<file path="src/rtl/iic_phase_gen.sv">
// Phase-tick generator for an IIC-style bus engine: splits each bus bit period
// into 2**PH_W equal phases of (div_q+1) clk_sys cycles, with clock-stretch freeze.
module iic_phase_gen #(
  parameter int U_DLY = 1,
  parameter int DW    = 16,
  parameter int PH_W  = 2
) (
  input  logic            clk_sys,
  input  logic            rst_n,
  input  logic            enable,
  input  logic            hold,
  input  logic [DW-1:0]   div_cfg,
  output logic            ph_tick,
  output logic [PH_W-1:0] ph_idx,
  output logic            period_end,
  output logic            busy
);

  localparam logic [DW-1:0]   CNT_ZERO = {DW{1'b0}};
  localparam logic [DW-1:0]   CNT_ONE  = DW'(1);
  localparam logic [PH_W-1:0] PH_ZERO  = {PH_W{1'b0}};
  localparam logic [PH_W-1:0] PH_ONE   = PH_W'(1);
  localparam logic [PH_W-1:0] PH_LAST  = {PH_W{1'b1}};

  logic [DW-1:0]   cnt_r, cnt_s;
  logic [DW-1:0]   div_q_r, div_q_s;
  logic [PH_W-1:0] phase_r, phase_s;
  logic [PH_W-1:0] ph_idx_r, ph_idx_s;
  logic            ph_tick_r, ph_tick_s;
  logic            period_end_r, period_end_s;
  logic            busy_r;

  // Next-state decode: idle clears, hold freezes, otherwise count or close a phase.
  always_comb begin
    cnt_s        = cnt_r;
    div_q_s      = div_q_r;
    phase_s      = phase_r;
    ph_idx_s     = ph_idx_r;
    ph_tick_s    = 1'b0;
    period_end_s = 1'b0;
    if (!enable) begin
      cnt_s    = CNT_ZERO;
      phase_s  = PH_ZERO;
      div_q_s  = div_cfg;
      ph_idx_s = PH_ZERO;
    end else if (hold) begin
      ph_tick_s    = 1'b0;
      period_end_s = 1'b0;
    end else if (cnt_r >= div_q_r) begin
      // >= rather than == so a stale or corrupted cnt always falls back to a boundary
      cnt_s        = CNT_ZERO;
      ph_tick_s    = 1'b1;
      ph_idx_s     = phase_r;
      phase_s      = phase_r + PH_ONE;
      period_end_s = (phase_r == PH_LAST);
      div_q_s      = div_cfg;
    end else begin
      cnt_s = cnt_r + CNT_ONE;
    end
  end

  // State and output registers; the divider is only re-sampled at phase edges or idle.
  always_ff @(posedge clk_sys or negedge rst_n) begin
    if (!rst_n) begin
      cnt_r        <= CNT_ZERO;
      div_q_r      <= CNT_ZERO;
      phase_r      <= PH_ZERO;
      ph_idx_r     <= PH_ZERO;
      ph_tick_r    <= 1'b0;
      period_end_r <= 1'b0;
      busy_r       <= 1'b0;
    end else begin
      cnt_r        <= cnt_s;
      div_q_r      <= div_q_s;
      phase_r      <= phase_s;
      ph_idx_r     <= ph_idx_s;
      ph_tick_r    <= ph_tick_s;
      period_end_r <= period_end_s;
      busy_r       <= enable;
    end
  end

  assign ph_tick    = ph_tick_r;
  assign ph_idx     = ph_idx_r;
  assign period_end = period_end_r;
  assign busy       = busy_r;

endmodule
</file>
<file path="config.mk">
export PLATFORM = ihp-sg13g2
export DESIGN_NAME = iic_phase_gen
export DESIGN_NICKNAME = d
export VERILOG_FILES = /design/src/rtl/iic_phase_gen.sv
export SDC_FILE = /design/constraint.sdc
export NUM_CORES = 1
export LEC_CHECK = 0
export BUFFER_PORTS_ARGS = -buffer_cell sg13g2_buf_4
export CELL_PAD_IN_SITES_DETAIL_PLACEMENT = 0
export CELL_PAD_IN_SITES_GLOBAL_PLACEMENT = 1
export CORE_UTILIZATION = 25
export CTS_BUF_LIST = sg13g2_buf_2 sg13g2_buf_4 sg13g2_buf_8
export DETAILED_ROUTE_END_ITERATION = 12
export GPL_ROUTABILITY_DRIVEN = 0
export MAX_ROUTING_LAYER = Metal4
export PLACE_DENSITY_LB_ADDON = 0.1
export SLEW_MARGIN = 20
export SYNTH_ARGS = -nofsm -noshare
export SYNTH_HDL_FRONTEND = slang
export SYNTH_SLANG_ARGS = --single-unit
</file>
<file path="constraint.sdc">
create_clock -name clk_sys -period 2.2 [get_ports clk_sys]
set_input_delay 0.22 -clock clk_sys [delete_from_list [all_inputs] [get_ports clk_sys]]
set_output_delay 0.22 -clock clk_sys [all_outputs]
set_load 0.005 [all_outputs]
</file>
# ---- Word level (Yosys, flattened, before mapping)
# Cells that the tools add are included.
dict set report classes {
  addsub 2
  n_mul 0
  div_mod_pow 0
  n_lt_le_gt_ge 1
  n_eq_ne 3
  shifts 0
  mux 18
  n_bitwise 0
  n_reduce_logical 1
}
# cell count
set op_table {}
lappend op_table {{$mux W16} 6}
lappend op_table {{$add A16 B1 Y16 const B} 1}
lappend op_table {{$ge A16 B16 Y1} 1}
lappend op_table {{$mux W2} 6}
lappend op_table {{$mux W1} 6}
lappend op_table {{$add A2 B1 Y2 const B} 1}
lappend op_table {{$eq A2 B2 Y1 const B} 1}
lappend op_table {{$ne A2 B1 Y1 const B} 1}
lappend op_table {{$ne A2 B2 Y1 const B} 1}
lappend op_table {{$reduce_and A2 Y1} 1}
dict set report word_totals {
  register_bits 39
  latch_bits 0
  mem_bits_rw 0
  mem_bits_ro 0
  input_bits 20
  output_inout_bits 5
  word_cells 32
  n_memories 0
}

# ---- Depth between registers and ports, before layout
# Gate-level depths: netlist (run 1).
dict set report logic_depth {
  depth_word 4
  mapped_depth 10
}

# ---- Least setup slack after synthesis (run 1)
# OpenSTA, ideal clock, no wires.
dict set report synth_timing {
  path_type {input to register}
  from {in hold}
  to {reg cnt_r[14]}
  setup_time_ps 118
  arrival_time_ps 1155
  t_required_ps 2082
  setup_slack_ps 927
  path_stages 8
  n_path_buf 1
  cell_sequence {buf_4 -> nand2_2 -> and4_1 -> and3_1 -> and3_2 -> and4_2 -> xnor2_1 -> nor2_2}
}
dict set report synth_between {
  elab_chain_len 1
}
# item line
set synth_lines {}
lappend synth_lines {{start: declaration} 11} ;# input logic hold,
lappend synth_lines {{$ne A2 B2 Y1 (no line)} -}
lappend synth_lines {{end signal: assignment} 73} ;# cnt_r <= cnt_s;
lappend synth_lines {{end: declaration} 25} ;# logic [DW-1:0] cnt_r, cnt_s;
# No other way between the ends.
# A chain may end at the register's enable or synchronous reset.

# ---- Worst setup path after layout (run 1)
dict set report layout_timing {
  from {reg cnt_r[2]}
  to {reg cnt_r[8]}
}
dict set report layout_between {
  elab_chain_len 4
  word_cells_on_any_way 5
}
# item line
set layout_lines {}
lappend layout_lines {{$add A16 B1 Y16 or $ge A16 B16 Y1 (tied branches)} {58, 49}}
lappend layout_lines {{$mux W16 *} 49} ;# end else if (cnt_r >= div_q_r) begin
lappend layout_lines {{$mux W16 *} 46} ;# end else if (hold) begin
lappend layout_lines {{$mux W16 *} 41} ;# if (!enable) begin
# Mark *: on every way between the ends. The rest lies on a longest branch, timed or not. The select of a mux whose other input is x is not followed.

==> flow_summary.toml, run 1 <==
[status]
status = "complete, no violations"

[cts]
cts_setup_buffers = 0
clockBufferDepth = 2
tritoncts = "built"
cts_root_buf = "buf_4"
clk_pin_slew_ns = 0.04
clkSinkCount = 39
clk_latency_ns = 0.24
holdBufCountCts = 0
cts_buffers = 9
cts_htree_levels = 3
cts_resized = 0

[run]
maxCapViolCount = 0

[power_and_ir_drop]
internal_power_uw = 1190
p_switching_uw = 226
leakage_uw = 0.641
p_clk_frac = 0.224
irDropWorstVdd_uv = 4580
pwr-share-seq = 0.708
p_comb_frac = 0.067
swShare = 0.159
power.density_nw_per_um2 = 344

[synth]
syn-num-nets = 212
synth.distinct_cells = 32
ys_top_cells_by_area = "dfrbpq_1 (52%), mux2_1 (7.9%), xnor2_1 (4.0%)"
synth.top_cell.area_share = 0.522
synth_top_area_cell = "dfrbpq_1"
syn_avg_cell_area_um2 = 19.1
synth_cells = 192
synth-seq-cells = 39
synth_warnings = 1
seq_area_frac_synth = 0.522
netlist_area_um2 = 3660

[sta]
drv_fanout = 0
fin_worst_skew_ns = 0.00858
finalSetupTns_ns = 0
hold_viol = 0
rsz0062_at_grt = "false"
finalSetupViolCount = 0
slew_headroom = 0.872
layout_min_cycle_time_ns = 1.78
max_freq_mhz = 562
finalMaxSlewViolations = 0
final.period_utilization = 0.809
tightest_slew_ns = 0.320

[critical_path]
critical_path_class = "flop to flop"
reg2reg_slack_ns = 0.42
critPathSlowestCell = "a22oi_1"
crit_path_max_fanout = 8
crit_path_cell_trace = "xor2_1 > a221oi_1 > a221oi_1 > o21ai_1 > a22oi_1 > nand2_2 > buf_1 > buf_1 > nor2_2"
crit_path_start_kind = "flop"
required_ns = 2.31
critical_path_arrival_ns = 1.89
end_kind = "flop"
slowest_delay_ns = 0.29

[global_route]
grt-ovfl-total = 0
grt_util_all_layers = 0.0518
grt_pass1_wl_um = 9810
antenna_found_initial = 0
grt_max_degree = 9
grt_pass1_vias = 1531

[routing]
drt_first_pass_iters = 4
wl_per_cell_um = 25.7
totalWireLength_um = 6050
drc = 0
vias = 1369
drt_iter0_drc = 45
dr_wl_metal3_um = 2890
vias_per_cell = 5.83
ant_nets = 0
metal4_wirelength_um = 18
wl_metal2_um = 3140

[die]
initial_utilization = 0.259
die_area_um2 = 24300
core_um2 = 14100
num_tap_cells = 0
num_io_pins = 25
dieHeight_um = 156
fp.dieW_um = 156
placement_rows = 31

[layout]
n_antenna_cell = 0
drive_gt1_frac = 0.221
nets = 256
post-route-util = 0.292
syn_to_final_growth_pct = 12.7

[placed_design]
place_hpwl_um = 4590
port_buffers = 24

[min_path]
min_path_type = "input pin to flop"
-- layer usage --
layer | vias up | part of all wire | global-route usage
Metal5 | - | 0 | -
Metal2 | 599 | 0.52 | 0.0885
Metal1 | 767 | - | -
Metal3 | 3 | 0.48 | 0.0635
Metal4 | 0 | 0.0030 | 0
-- state kept, by name, indices dropped and copies added, names as in the netlist --
signal      flops
phase_r         2
ph_idx          2
period_end      1
busy            1
cnt_r          16
div_q_r        16
ph_tick         1
-- Yosys cell counts (all sizes together) --
cell / instances
dfrbpq: 39
nor2: 19
nand3: 4
and3: 5
a21oi: 7
mux2: 17
nand4: 1
or3: 1
xnor2: 10
nand2: 14
xor2: 6
and4: 3
nor4: 4
a221oi: 3
and2: 5
a21o: 1
o21ai: 10
nor3: 2
a22oi: 2
buf: 5
nor2b: 16
nand2b: 8
inv: 10
-- worst max-delay path: cells and delay by family (launching register included) --
family,cells,cell delay [ns]
xor gates and xnor gates,1,0.13
and+or+nand+nor,2,0.26
AOI/OAI and AO/OA,4,0.63
DFF,1,0.26
buffers and inverters,2,0.38
-- placed cells by master (no fill, tap or decap), types with 3 or more instances in the layout --
master	instances
dfrbpq_1	39
buf_4	33
mux2_1	16
nor2b_1	14
buf_1	14
nand2_1	12
inv_1	11
o21ai_1	10
xnor2_1	10
nor2_2	10
nor2_1	9
nand2b_1	8
a21oi_1	7
xor2_1	6
and2_1	5
nand3_1	4
and3_1	4
nor4_1	3
a221oi_1	3
-- power groups by stage --
stage	Clock (uW)	Sequential (uW)	Combinational (uW)
floorplan	0	1010	62.5
global placement	0	1020	98.6
detailed placement	0	1020	97.5
CTS	336	1010	97.6
global route	366	1010	108
finish	319	1010	95.3
-- through the flow --
stage               cells  setup WS, ns  area, um^2  hold slack [ns]  total power (uW)
floorplan             192         0.927        3660            0.252              1070
global placement      225         0.409        3990            0.297              1120
detailed placement    225         0.371        3990            0.291              1120
CTS                   235         0.362        4120           0.0921              1440
global route          235         0.185        4120           0.0771              1480
finish                235         0.419        4120            0.102              1420
-- logic make-up after synthesis --
kind of cell | after synthesis | synth area share
buffers and inverters | 15 | 0.0481
XOR/XNOR | 16 | 0.0635
AO/OA/AOI/OAI | 23 | 0.0635
AND/OR/NAND/NOR | 82 | 0.218
flip-flops | 39 | 0.522
multiplexers | 17 | 0.0848
-- final cells by class --
class	count	area (um^2)
clock buffers	9	131
inverters	10	54.4
repair buffers	38	450
multi-input cells	138	1570
fillers	961	10000
flip-flops and latches	39	1910
clock inverters	1	5.44
-- path summary, 6_finish.rpt --
| check | start | end | depth (start not counted) |
|---|---|---|---|
| min in group asynchronous | rst_n | cnt_r[4] | 1 |
| setup reg to reg | cnt_r[2] | cnt_r[8] | 9 |
| max in group asynchronous | rst_n | div_q_r[11] | 3 |
| setup / recovery | cnt_r[2] | cnt_r[8] | 9 |
| hold / removal | enable | busy | 1 |
| hold reg to reg | phase_r[0] | period_end | 1 |
(Power assumes the default switching activity.)
==> inputs of run 2 (changes only) <==
==> constraint.sdc (replaced) <==
create_clock -name clk_sys -period 1.6 [get_ports clk_sys]
set_input_delay 0.16 -clock clk_sys [delete_from_list [all_inputs] [get_ports clk_sys]]
set_output_delay 0.16 -clock clk_sys [all_outputs]
set_load 0.005 [all_outputs]
==> flow_summary.toml, run 2 (same netlist as run 1, synthesis figures left out) <==
[status]
status = "complete, no violations"

[cts]
cts_buffers = 9
clkSinkCount = 39
tritoncts = "built"
holdBufCountCts = 0
cts_htree_levels = 3
cts_root_buf = "buf_4"
clk_latency_ns = 0.23
clk_pin_slew_ns = 0.04
clockBufferDepth = 2

[routing]
wl_per_cell_um = 26.4
drc = 0
drt_first_pass_iters = 4
drt_iter0_drc = 83
vias_per_cell = 5.96
ant_nets = 0
vias = 1400
totalWireLength_um = 6200

[layout]
stdcell_area_um2 = 4130
largestRegisters = "cnt_r: 16 flops, div_q_r: 16 flops"
drive_gt1_frac = 0.243
layout_common_cells = "dfrbpq_1 (39), buf_4 (33), mux2_1 (16)"
nets = 256
mostFrequentLayoutCell = "dfrbpq_1"
seq_area_um2 = 1910
fill_cells = 953
post-route-util = 0.293
n_antenna_cell = 0
multi_input_area_um2 = 1570
syn_to_final_growth_pct = 12.9

[die]
num_io_pins = 25
num_tap_cells = 0
core_um2 = 14100
fp.dieW_um = 156
initial_utilization = 0.259
die_area_um2 = 24300
dieHeight_um = 156
placement_rows = 31

[power_and_ir_drop]
irDropWorstVdd_uv = 6290
power.density_nw_per_um2 = 471
leakage_uw = 0.642

[min_path]
hold_depth = 1
min_path_type = "input pin to flop"
hold_end = "busy"
hp-start = "enable"

[critical_path]
required_ns = 1.71
crit_path_max_fanout = 7
end_kind = "flop"
critPathSlowestCell = "dfrbpq_1"
cp_num_buf_inv = 2
reg2reg_slack_ns = 0.14
crit_path_start_kind = "flop"
crit_path_cell_trace = "xor2_1 > a221oi_1 > a221oi_1 > o21ai_1 > a22oi_1 > nand2_2 > buf_2 > buf_2 > nor2_2"
slowest_delay_ns = 0.25
crit_family = "compound AO/OA/AOI/OAI gates"
critical_path_class = "flop to flop"
critical_path_arrival_ns = 1.57
r2r-start = "cnt_r[2]"
rr_worst_depth = 9
startpoint = "cnt_r[2]"
r2r-end = "cnt_r[13]"

[sta]
finalMaxSlewViolations = 0
layout_min_cycle_time_ns = 1.46
rsz0062_at_grt = "false"
final.period_utilization = 0.915
drv_fanout = 0
finalSetupViolCount = 0
max_freq_mhz = 683
finalSetupTns_ns = 0
fin_worst_skew_ns = 0.00327
tightest_slew_ns = 0.238
hold_slack_ns = 0.0504
hold_viol = 0
slew_headroom = 0.905

[global_route]
antenna_found_initial = 0
grt_max_degree = 9
grt_util_all_layers = 0.0528
grt-ovfl-total = 0
grt_pass1_vias = 1590
grt_pass1_wl_um = 10100

[placed_design]
place_area_um2 = 3980
place_hpwl_um = 4730
port_buffers = 24

[run]
maxCapViolCount = 0
run 2: cell count changes in the layout (fill, tap and decap cells not counted):
cell   change
buf_2      +5
buf_1      -5
run 2: worst max path at each step:
stage / end / slack [ns] / depth (start not counted)
after global routing: cnt_r[12] / 0.002 / 9
after detailed placement: cnt_r[13] / 0.09 / 9
after global placement: div_q_r[5] / 0.12 / 8
final: cnt_r[13] / 0.14 / 9
after floorplan: cnt_r[14] / 0.34 / 7
after CTS: cnt_r[13] / 0.06 / 9
run 2: worst register-to-register path, stage delays in order (launching register included):
cell and delay, ns:
dfrbpq_1 0.25, xor2_1 0.14, a221oi_1 0.05, a221oi_1 0.16, o21ai_1 0.14, a22oi_1 0.15, nand2_2 0.11, buf_2 0.15
buf_2 0.13, nor2_2 0.05
run 2: layout make-up:
| class | count | area share |
|---|---|---|
| Inverter | 10 | 0.0132 |
| Timing Repair Buffer | 38 | 0.111 |
| Sequential cell | 39 | 0.462 |
| Clock buffer | 9 | 0.0316 |
| Multi-Input combinational cell | 138 | 0.380 |
| Clock inverter | 1 | 0.00132 |
run 2: per-stage QoR:
step	total power (uW)	std cells	setup WS, ns
4_1_cts	1970	234	0.0619
3_3_place_gp	1530	224	0.117
5_1_grt	2030	235	0.00178
3_5_place_dp	1530	224	0.0882
6_report	1940	235	0.137
2_1_floorplan	1480	192	0.339
run 2: report_power, final:
group	total [uW]	switching, uW	internal [uW]
clock	429	221	208
sequential	1380	25.6	1360
combinational	133	55.5	77.7
run 2: timing repair:
| item | 4_1_cts | 5_1_grt |
|---|---|---|
| hold endpoints to repair | 0 | 0 |
| gates resized for setup | 0 | 3 |
| endpoints found under the setup margin | 0 | 13 |
| setup buffers | 0 | 1 |
run 2: routing by layer:
metal	routed length (um)	vias to the layer above	global-route usage
Metal1	-	768	-
Metal2	3030	623	0.0872
Metal3	3110	9	0.0671
Metal4	56	0	0
Metal5	0	-	-
==> inputs of run 3 (changes only) <==
--- a/config.mk
+++ b/config.mk
@@ -10,10 +10,12 @@
 export CELL_PAD_IN_SITES_GLOBAL_PLACEMENT = 1
 export CORE_UTILIZATION = 25
 export CTS_BUF_LIST = sg13g2_buf_2 sg13g2_buf_4 sg13g2_buf_8
+export CTS_CLUSTER_DIAMETER = 50
 export DETAILED_ROUTE_END_ITERATION = 12
 export GPL_ROUTABILITY_DRIVEN = 0
+export GPL_TIMING_DRIVEN = 0
 export MAX_ROUTING_LAYER = Metal4
-export PLACE_DENSITY_LB_ADDON = 0.1
+export PLACE_DENSITY = 0.56
 export SLEW_MARGIN = 20
 export SYNTH_ARGS = -nofsm -noshare
 export SYNTH_HDL_FRONTEND = slang
==> flow_summary.toml, run 3 (same netlist as run 1, synthesis figures left out) <==
[cts]
cts_htree_levels = 3
clk_latency_ns = 0.23
tritoncts = "built"
clk_pin_slew_ns = 0.04
cts_buffers = 9
cts_root_buf = "buf_4"
clkSinkCount = 39
clockBufferDepth = 2
holdBufCountCts = 0

[die]
fp.dieW_um = 156
initial_utilization = 0.259
dieHeight_um = 156
num_tap_cells = 0
num_io_pins = 25
die_area_um2 = 24300
placement_rows = 31
core_um2 = 14100

[routing]
vias_per_cell = 5.63
ant_nets = 0
wl_per_cell_um = 24.1
drt_iter0_drc = 105
metal4_wirelength_um = 42
highest_layer = "Metal4"
dr_wl_metal3_um = 3000
vias = 1446
drt_first_pass_iters = 4
totalWireLength_um = 6210
wl_metal2_um = 3160
drc = 0

[sta]
fin_worst_skew_ns = 0.00470
max_freq_mhz = 647
slew_headroom = 0.902
tightest_slew_ns = 0.245
finalMaxSlewViolations = 0
drv_fanout = 0
hold_viol = 0
layout_min_cycle_time_ns = 1.55
finalSetupTns_ns = 0
finalSetupViolCount = 0
final.period_utilization = 0.966
rsz0062_at_grt = "true"

[power_and_ir_drop]
pwr-share-seq = 0.702
power_uw = 1970
swShare = 0.153
irDropWorstVdd_uv = 12100
internal_power_uw = 1670
p_switching_uw = 302
p_clk_frac = 0.215
p_comb_frac = 0.083
leakage_uw = 0.629
power.density_nw_per_um2 = 440

[layout]
seq_area_um2 = 1930
n_antenna_cell = 0
layout_common_cells = "buf_4 (35), dfrbpq_1 (31), buf_1 (28)"
syn_to_final_growth_pct = 22.5
drive_gt1_frac = 0.268
fill_cells = 921
multi_input_area_um2 = 1580
nets = 278
largestRegisters = "cnt_r: 16 flops, div_q_r: 16 flops"
mostFrequentLayoutCell = "buf_4"

[global_route]
antenna_found_initial = 0
grt_pass1_wl_um = 9730
grt-ovfl-total = 0
grt_pass1_vias = 1546
grt_max_degree = 9
grt_util_all_layers = 0.0515

[critical_path]
critical_path_arrival_ns = 1.64
crit_path_start_kind = "flop"
end_kind = "flop"
critical_path_class = "flop to flop"
crit_path_max_fanout = 6
required_ns = 1.70

[placed_design]
place_hpwl_um = 4580
port_buffers = 23

[status]
status = "complete, no violations"

[run]
maxCapViolCount = 0

[min_path]
min_path_type = "input pin to flop"
## run 3: cell count changes in the layout (fill, tap and decap cells not counted), sizes merged
cell  change
buf      +22
## run 3: final timing paths
kind,from,end,slack (ns),cells after the start
worst max register to register,cnt_r[2],cnt_r[2],0.05,17
worst min register to register,phase_r[0],period_end,0.29,1
max in group asynchronous,rst_n,ph_idx[1],0.78,4
worst max-delay path,cnt_r[2],cnt_r[2],0.05,17
min in group asynchronous,rst_n,div_q_r[9],0.27,2
worst min-delay path,enable,busy,0.05,1
## run 3: cell type report
class / count / share of cell area
plain buffers: 5 / 0.0271
clock inverters: 1 / 0.00121
inverters: 10 / 0.0121
multi-input cells: 138 / 0.352
repair buffers: 55 / 0.149
flip-flops and latches: 39 / 0.430
clock buffers: 9 / 0.0291
## run 3: repair_timing
item | CTS | global route
setup buffers | 0 | 21
gates resized for setup | 9 | 11
endpoints found under the setup margin | 22 | 23
pin swaps | 1 | 15
## run 3: power groups by stage
| stage | registers [uW] | logic, uW | clock network, uW |
|---|---|---|---|
| CTS | 1380 | 149 | 445 |
| detailed placement | 1400 | 145 | 0 |
| finish | 1380 | 164 | 423 |
| floorplan | 1390 | 86.0 | 0 |
| global route | 1390 | 181 | 484 |
| global placement | 1400 | 137 | 0 |
## run 3: stage by stage
stage	instances	instance area, um^2	worst slack, ns	hold slack (ns)	util
2_1_floorplan	192	3660	0.339	0.192	-
3_3_place_gp	215	3990	0.157	0.282	0.283
3_5_place_dp	226	4070	-0.425	0.280	0.288
4_1_cts	236	4240	-0.00131	0.0359	0.300
5_1_grt	257	4480	-0.0208	0.0205	0.317
6_report	257	4480	0.0536	0.0495	0.317
## run 3: metal layers
layer	vias up	global-route usage
Metal1	811	-
Metal2	627	0.0806
Metal3	8	0.0687
Metal4	0	0
Metal5	-	-
## run 3: critical path, cell delays in order (launching register included)
cell      delay (ns)
dfrbpq_2        0.21
buf_1           0.08
buf_1           0.06
buf_1           0.06
buf_1           0.07
buf_1           0.08
buf_1           0.07
buf_1           0.07
buf_1           0.07
buf_1           0.07
buf_1           0.07
buf_1           0.07
buf_1           0.06
buf_1           0.06
buf_1           0.08
nor3_2          0.10
o21ai_1         0.08
a21oi_1         0.09
